--- src/rtl/mem_buff_pkg.sv ---
// Shared constants and helpers for the mem_buff FIFO controller.
// Pointer/count widths are derived from an 8-entry power-of-two buffer.
package mem_buff_pkg;

    localparam int DEPTH   = 8;
    localparam int DW      = 8;
    localparam int AW      = 4;
    localparam int PTR_W   = 3;
    localparam int COUNT_W = PTR_W + 1;

    typedef enum logic [1:0] {
        BUF_IDLE  = 2'd0,
        BUF_WRITE = 2'd1,
        BUF_READ  = 2'd2
    } buf_op_e;

    // Circular increment; the last entry wraps back to entry zero.
    function automatic logic [PTR_W-1:0] ptr_next(input logic [PTR_W-1:0] p);
        logic [PTR_W-1:0] nxt;
        if (p == PTR_W'(DEPTH - 1)) begin
            nxt = {PTR_W{1'b0}};
        end else begin
            nxt = p + PTR_W'(1);
        end
        return nxt;
    endfunction

    function automatic logic [AW-1:0] ptr_to_addr(input logic [PTR_W-1:0] p);
        return {{(AW - PTR_W){1'b0}}, p};
    endfunction

endpackage

--- src/rtl/mem_buff_ptr.sv ---
// Wrapping buffer pointer with increment enable.
// Used for both the write and the read side of the FIFO controller.
module mem_buff_ptr
    import mem_buff_pkg::*;
(
    input  logic             clk,
    input  logic             rest,
    input  logic             inc,
    output logic [PTR_W-1:0] ptr
);

    logic [PTR_W-1:0] ptr_r;

    // Pointer register: advances by one entry per accepted operation.
    always_ff @(posedge clk or negedge rest) begin
        if (!rest) begin
            ptr_r <= {PTR_W{1'b0}};
        end else if (inc) begin
            ptr_r <= ptr_next(ptr_r);
        end else begin
            ptr_r <= ptr_r;
        end
    end

    assign ptr = ptr_r;

endmodule

--- src/rtl/mem_buff_ctrl.sv ---
// FIFO controller owning the single read/write port of the 8-entry mem_buff.
// Alternates write/read on contention; the fetched head byte is passed straight through.
module mem_buff_ctrl
    import mem_buff_pkg::*;
(
    input  logic               clk,
    input  logic               rest,
    input  logic               wr_valid,
    input  logic [DW-1:0]      wr_data,
    output logic               wr_ready,
    output logic               rd_valid,
    output logic [DW-1:0]      rd_data,
    input  logic               rd_ready,
    output logic [COUNT_W-1:0] count,
    output logic [DW-1:0]      buf_data_in,
    output logic [AW-1:0]      buf_address,
    output logic               buf_en_w,
    output logic               buf_en_r,
    input  logic [DW-1:0]      buf_data_out
);

    logic [PTR_W-1:0]   wptr_s;
    logic [PTR_W-1:0]   rptr_s;
    logic [COUNT_W-1:0] count_r;
    logic               prio_rd_r;
    logic               rd_valid_r;

    logic               not_full_s;
    logic               rd_want_s;
    logic               wr_ready_s;
    logic               wr_go_s;
    logic               rd_go_s;
    logic               conflict_s;
    buf_op_e            op_s;

    // Handshake decode and arbitration between producer and consumer side.
    always_comb begin
        not_full_s = (count_r < COUNT_W'(DEPTH));
        rd_want_s  = (count_r != {COUNT_W{1'b0}}) && (!rd_valid_r || rd_ready);
        wr_ready_s = rest && not_full_s && !(rd_want_s && prio_rd_r);
        wr_go_s    = wr_valid && wr_ready_s;
        rd_go_s    = rest && rd_want_s && !wr_go_s;
        conflict_s = rest && rd_want_s && wr_valid && not_full_s;
        if (wr_go_s) begin
            op_s = BUF_WRITE;
        end else if (rd_go_s) begin
            op_s = BUF_READ;
        end else begin
            op_s = BUF_IDLE;
        end
    end

    // Buffer port drive; idle cycles park the address on the write pointer.
    always_comb begin
        buf_en_w    = 1'b0;
        buf_en_r    = 1'b0;
        buf_address = ptr_to_addr(wptr_s);
        buf_data_in = wr_data;
        if (!rest) begin
            buf_address = {AW{1'b0}};
            buf_data_in = {DW{1'b0}};
        end else begin
            case (op_s)
                BUF_WRITE: begin
                    buf_en_w    = 1'b1;
                    buf_address = ptr_to_addr(wptr_s);
                end
                BUF_READ: begin
                    buf_en_r    = 1'b1;
                    buf_address = ptr_to_addr(rptr_s);
                end
                default: begin
                    buf_en_w = 1'b0;
                    buf_en_r = 1'b0;
                end
            endcase
        end
    end

    mem_buff_ptr u_wptr (
        .clk  (clk),
        .rest (rest),
        .inc  (wr_go_s),
        .ptr  (wptr_s)
    );

    mem_buff_ptr u_rptr (
        .clk  (clk),
        .rest (rest),
        .inc  (rd_go_s),
        .ptr  (rptr_s)
    );

    // Occupancy: excludes the byte already fetched onto rd_data.
    always_ff @(posedge clk or negedge rest) begin
        if (!rest) begin
            count_r <= {COUNT_W{1'b0}};
        end else begin
            case ({wr_go_s, rd_go_s})
                2'b10:   count_r <= count_r + COUNT_W'(1);
                2'b01:   count_r <= count_r - COUNT_W'(1);
                default: count_r <= count_r;
            endcase
        end
    end

    // Fairness token: flips on every contended cycle, write wins first.
    always_ff @(posedge clk or negedge rest) begin
        if (!rest) begin
            prio_rd_r <= 1'b0;
        end else if (conflict_s) begin
            prio_rd_r <= ~prio_rd_r;
        end else begin
            prio_rd_r <= prio_rd_r;
        end
    end

    // Output valid: set by a fetch, cleared once consumed without a refill.
    always_ff @(posedge clk or negedge rest) begin
        if (!rest) begin
            rd_valid_r <= 1'b0;
        end else if (rd_go_s) begin
            rd_valid_r <= 1'b1;
        end else if (rd_valid_r && rd_ready) begin
            rd_valid_r <= 1'b0;
        end else begin
            rd_valid_r <= rd_valid_r;
        end
    end

    assign wr_ready = wr_ready_s;
    assign rd_valid = rd_valid_r;
    assign rd_data  = buf_data_out;
    assign count    = count_r;

endmodule
--- config.mk ---
export PLATFORM = asap7
export DESIGN_NAME = mem_buff_ctrl
export DESIGN_NICKNAME = d
export VERILOG_FILES = /design/src/rtl/mem_buff_pkg.sv /design/src/rtl/mem_buff_ptr.sv /design/src/rtl/mem_buff_ctrl.sv
export SDC_FILE = /design/constraint.sdc
export NUM_CORES = 1
export LEC_CHECK = 0
export BUFFER_PORTS_ARGS = -buffer_cell BUFx2_ASAP7_75t_R
export CORE_MARGIN = 1.2
export CORE_UTILIZATION = 48
export CORNER = TC
export CTS_BUF_LIST = BUFx8_ASAP7_75t_R
export CTS_CLUSTER_SIZE = 16
export DETAILED_ROUTE_END_ITERATION = 16
export PLACE_DENSITY = 0.85
export SETUP_SLACK_MARGIN = 30.0
export SLEW_MARGIN = 5
export SYNTH_ARGS = -nofsm -noshare
export SYNTH_HDL_FRONTEND = slang
export SYNTH_SLANG_ARGS = --single-unit
--- constraint.sdc ---
# times in ps, capacitances in fF
create_clock -name clk -period 325 [get_ports clk]
set_clock_uncertainty 15 [all_clocks]
set_input_delay 16.25 -clock clk [delete_from_list [all_inputs] [get_ports clk]]
set_output_delay 16.25 -clock clk [all_outputs]
set_load 3 [all_outputs]
==> results of run 1 <==
Yosys cell counts:
cell type,instances
NAND3x1,1
BUFx2,10
TIELOx1,1
FAx1,1
DFFASRHQNx1,12
AND4x2,2
XNOR2x1,1
OR3x1,5
XNOR2x2,5
AOI22x1,1
AO21x1,1
OA31x2,1
NOR2x1,4
OA21x2,1
INVx1,10
XOR2x2,2
TIEHIx1,1
AND3x1,6
NAND2x1,2
AO22x2,1
AOI21x1,1
BUFx6f,2
AND2x2,10
OR2x2,2
OAI21x1,3
INVx8,1
kinds of logic after synthesis:
logic type / count (synthesis) / synth area share
buffers and inverters: 23 / 0.1355
and+or+nand+nor: 32 / 0.2475
DFF: 12 / 0.3842
AOI/OAI and AO/OA: 9 / 0.09852
other: 2 / 0.007389
xor gates and xnor gates: 8 / 0.1096
adders and majority gates: 1 / 0.01724
routing by layer:
metal	up-vias	global-route usage	wire (um)
M1	343	-	-
M2	472	0.1206	85
M3	71	0.1220	116
M4	29	0.02735	41
M5	0	0.03386	15
M6	0	0	0
M7	-	0	0
worst register-to-register path: stages, from the launching register on:
cell and delay, ps:
DFFASRHQNx1 65, AND4x2 25, OR3x2 38, BUFx6f 22, INVx8 9, FAx1 20
INVx1 13, AND2x2 20, AO22x2 23, XNOR2x1 21
timing repair:
item | 4_1_cts | 5_1_grt
setup endpoints to repair | 5 | 4
pin swaps | 2 | 3
setup buffers | 5 | 2
gates resized for setup | 3 | 1
hold buffers | 4 | 0
endpoints found under the hold margin | 13 | 0
cells in the final DEF (no fill, tap or decap), types with 2 or more instances in the layout:
| master | netlist | routed |
|---|---|---|
| OR3x1 | 5 | 4 |
| XOR2x2 | 2 | 2 |
| NOR2x1 | 4 | 4 |
| TIEHIx1 | 1 | 12 |
| DFFASRHQNx1 | 12 | 12 |
| BUFx2 | 10 | 32 |
| AND2x2 | 10 | 10 |
| AND3x1 | 6 | 6 |
| NAND2x1 | 2 | 2 |
| OR2x2 | 2 | 2 |
| INVx1 | 10 | 10 |
| OAI21x1 | 3 | 3 |
| AND4x2 | 2 | 2 |
| XNOR2x2 | 5 | 5 |
| BUFx3 | 0 | 11 |
| BUFx8 | 0 | 4 |
stage by stage:
stage	area, um^2	instances
after floorplan	12.32	98
after global placement	14.83	154
after detailed placement	14.83	154
after CTS	16.37	167
after global routing	16.56	169
final	16.56	169
worst min-delay path by stage:
stage | from | to | slack, ps | cells after the start
3_3_place_gp | rest | count[0] | 4 | 1
3_5_place_dp | rest | count[0] | 4 | 1
5_1_grt | rd_ready | rd_valid | 9 | 4
4_1_cts | rd_ready | rd_valid | 6 | 4
6_report | rd_ready | rd_valid | 6 | 4
2_1_floorplan | rest | count[0] | -20 | 0
power by group:
part / switching (uW) / internal [uW]
clock: 16.3 / 41.5
sequential: 17.6 / 78.1
combinational: 84.5 / 89.8
cell type report:
type	instances	share of cell area
Inverter	11	0.03521
Clock buffer	4	0.04225
Timing Repair Buffer	45	0.2148
Tap cell	34	0.05986
Multi-Input combinational cell	50	0.3389
Sequential cell	12	0.2746
Tie cell	13	0.03433
registers in the layout, summed over array words and instances (netlist names):
| register | flops |
|---|---|
| count | 4 |
| prio_rd_r | 1 |
| rd_valid | 1 |
| u_rptr.ptr | 3 |
| u_wptr.ptr | 3 |
==> reports/metrics.cfg, run 1 <==
[sta]
fin_ws_ps = 32.90
finalSetupViolCount = 0
tns_ps = 0
tightest_slew_ps = 47.83
timing.final.hold_violations = 0
fin_crit_ps = 292.1
whs_ps = 6.400
rsz0062_at_grt = true
max_freq_mhz = 3423
drv_slew = 0
slew_headroom = 0.8505
min_period_over_period = 0.8988

[worst_setup_path]
critPathRequiredTime_ps = 294
startpoint_type = register
cp_slowest_cell = DFFASRHQNx1
reg2reg_to = count[2]
crit_fanout = 6
crit_family = simple AND/OR/NAND/NOR gates
slowest_delay_ps = 65
reg2reg_depth = 9
cp.arrival_ps = 261
cp.depth = 6
worstSetupEndpointType = output pin
crit_end = buf_address[0]
worstPathBufferInverterCount = 2
rr_startpoint = count[3]
crit_chain = AND4x2, OR3x2, BUFx4f, AND3x1, OR2x2, BUFx2
reg2reg_slack_ps = 37
criticalPathCategory = register to output pin
crit_start = count[3]

[synthesis]
synth_seq_area_share = 0.3842
synth_area_um2 = 11.84
synth_warnings = 1
avgSynthCellArea_um2 = 0.1361
synth-seq-cells = 12
synth_cells = 87
synth_area_leaders = DFFASRHQNx1 38%, AND2x2 7.4%, XNOR2x2 6.8%
netlist-cell-type-count = 26
synth_top_cell_by_area = DFFASRHQNx1
synth_top_area_share = 0.3842

[power_and_ir_drop]
p_leak_uw = 0.01218
p_per_area_nw_per_um2 = 19790
finalPower_uw = 327.8
irDropWorstVdd_uv = 8016

[route]
drc = 0
ant_nets = 0
totalWireLength_um = 258
drt_first_pass_iters = 2
wire_per_inst_um = 1.527
vias = 915
dr.first_iter.drc_count = 5
via_per_inst = 5.414

[floorplanning]
start_util = 0.5249
io-pin-count = 48
die_area_um2 = 54.26
fp-row-count = 17
fp.dieW_um = 7.366
core_um2 = 22.56
dieHeight_um = 7.366

[clock_network]
clkTransAtPathRegs_ps = 12
cts_max_path_buffers = 2
cts_buffers = 3
clk_latency_ps = 43
clockRootBuffer = BUFx8
cts_tree = done
cts_num_sinks = 12
htree_num_levels = 1

[layout]
multi_input_area_um2 = 5.613
diodes = 0
fill_cells = 110
fin_nets = 157
seqCellArea_um2 = 4.549
drive_gt1_frac = 0.5556
area_delta_synth_final_pct = 39.90
fin_util = 0.7343

[global_route]
grt_pass1_vias = 877
grt_usage = 0.06191
grt_pass1_wl_um = 406
overflow = 0
grt_max_degree = 17

[place]
hpwl_um = 195.3
gp_congestion = 0.4929
portBuffers = 30
dp_slack_ps = 13.80

[min_path]
hold_class = input port to register

[job]
maxCapViolations = 0

[run_status]
status = complete, no violations

Power figures use the tool's default switching activity.
==> inputs of run 2 (changes only) <==
Settings changed: CELL_PAD_IN_SITES_DETAIL_PLACEMENT set to 1, CELL_PAD_IN_SITES_GLOBAL_PLACEMENT set to 2, CORE_ASPECT_RATIO set to 0.7, CORE_UTILIZATION 48 to 28, PLACE_DENSITY 0.85 to 0.84, RECOVER_POWER set to 100.
==> reports/metrics.cfg, run 2 (synthesized netlist as in run 1, its figures left out) <==
[route]
dr.first_iter.drc_count = 9
totalWireLength_um = 277
drt_first_pass_iters = 2
vias = 917
ant_nets = 0
via_per_inst = 5.181
drc = 0
wire_per_inst_um = 1.565

[layout]
most-common-layout-cells = 41 x BUFx2, 12 x DFFASRHQNx1, 12 x TIEHIx1
diodes = 0
fin_nets = 161
fin_area_um2 = 16.80
final_common_cell = BUFx2
largest_register_ffs = 4
area_delta_synth_final_pct = 41.87
drive_gt1_frac = 0.5612

[run_status]
status = complete, no violations

[place]
place_area_um2 = 15.03
hpwl_um = 217.1
portBuffers = 30
dp_slack_ps = 22.80
gp_congestion = 0.5282

[sta]
fin_ws_ps = 18.37
slew_headroom = 0.7740
timing.final.hold_violations = 0
tns_ps = 0
drv_slew = 0
fin_crit_ps = 306.6
min_period_over_period = 0.9435
tightest_slew_ps = 72.31
rsz0062_at_grt = true
finalSetupViolCount = 0
whs_ps = 6.176
max_freq_mhz = 3261

[clock_network]
cts_num_sinks = 12
htree_num_levels = 1
clockRootBuffer = BUFx8
clkTransAtPathRegs_ps = 13
clk_latency_ps = 43
cts_max_path_buffers = 2
cts_tree = done
cts_buffers = 3

[worst_setup_path]
criticalPathCategory = register to output pin
worstSetupEndpointType = output pin
crit_fanout = 6
critPathRequiredTime_ps = 294
startpoint_type = register
cp.arrival_ps = 275

[global_route]
grt_pass1_wl_um = 444
grt_max_degree = 21
grt_pass1_vias = 915
overflow = 0
grt_usage = 0.04576

[floorplanning]
start_util = 0.2989
dieHeight_um = 7.840
core_um2 = 39.61
fp.dieW_um = 10.17
fp-row-count = 19
die_area_um2 = 79.74
io-pin-count = 48

[job]
maxCapViolations = 0

[power_and_ir_drop]
p_per_area_nw_per_um2 = 19350
finalPower_uw = 324.9
p_leak_uw = 0.01202
irDropWorstVdd_uv = 4571

[min_path]
hold_class = input port to register

## run 2: cell count changes in the layout (fill, tap and decap cells not counted), sizes merged
cell  delta
BUF      +4
## run 2: final timing paths
kind / slack, ps / from / cells past startpoint / end
min in group asynchronous: 8 / rest / 4 / count[0]
max in group asynchronous: 249 / rest / 4 / count[1]
min: 6 / rd_ready / 4 / rd_valid
max: 18 / count[3] / 7 / buf_address[1]
min reg2reg: 59 / u_wptr.ptr[2] / 1 / u_wptr.ptr[2]
max reg2reg: 22 / count[3] / 9 / count[2]
## run 2: area by class of cell
| type | count | area [um^2] |
|---|---|---|
| clock buffer | 4 | 0.6998 |
| fill | 266 | 22.82 |
| inverter | 11 | 0.5832 |
| multi-input combinational | 50 | 5.599 |
| sequential | 12 | 4.549 |
| tap | 38 | 1.108 |
| tie | 13 | 0.5686 |
| timing repair buffer | 49 | 3.689 |
## run 2: power breakdown
group | internal, uW | total (uW) | switching, uW | leakage, uW
registers | 78.1 | 96.6 | 18.6 | 0.00218
clock network | 41.5 | 58.7 | 17.2 | 0.000955
logic | 87.3 | 170 | 82.2 | 0.00888
total | 207 | 325 | 118 | 0.0120
## run 2: metrics by stage
step	util	std cells
2_1_floorplan	-	98
3_3_place_gp	0.3795	159
3_5_place_dp	0.3795	159
4_1_cts	0.4174	171
5_1_grt	0.4240	177
6_report	0.4240	177
## run 2: critical path, cell delays in order (launching register included)
cell and delay [ps]:
DFFASRHQNx1 66, AND4x2 40, OR3x2 19, BUFx2 26, INVx8 11, OR3x1 33
OAI21x1 9, BUFx2 26
## run 2: what timing repair did
item	4_1_cts	5_1_grt
setup buffers	4	6
setup endpoints to repair	4	4
gates resized for setup	5	2
hold endpoints to repair	13	0
hold buffers	4	0
pin swaps	4	2
## run 2: per-layer routing
metal | routed length, um | track usage | part of all wire | vias to the layer above
M1 | - | - | - | 350
M2 | 105 | 0.09907 | 0.38 | 475
M3 | 136 | 0.08793 | 0.49 | 57
M4 | 21 | 0.02541 | 0.076 | 35
M5 | 13 | 0.01216 | 0.047 | 0
M6 | 0 | 0 | 0 | 0
M7 | 0 | 0 | 0 | -
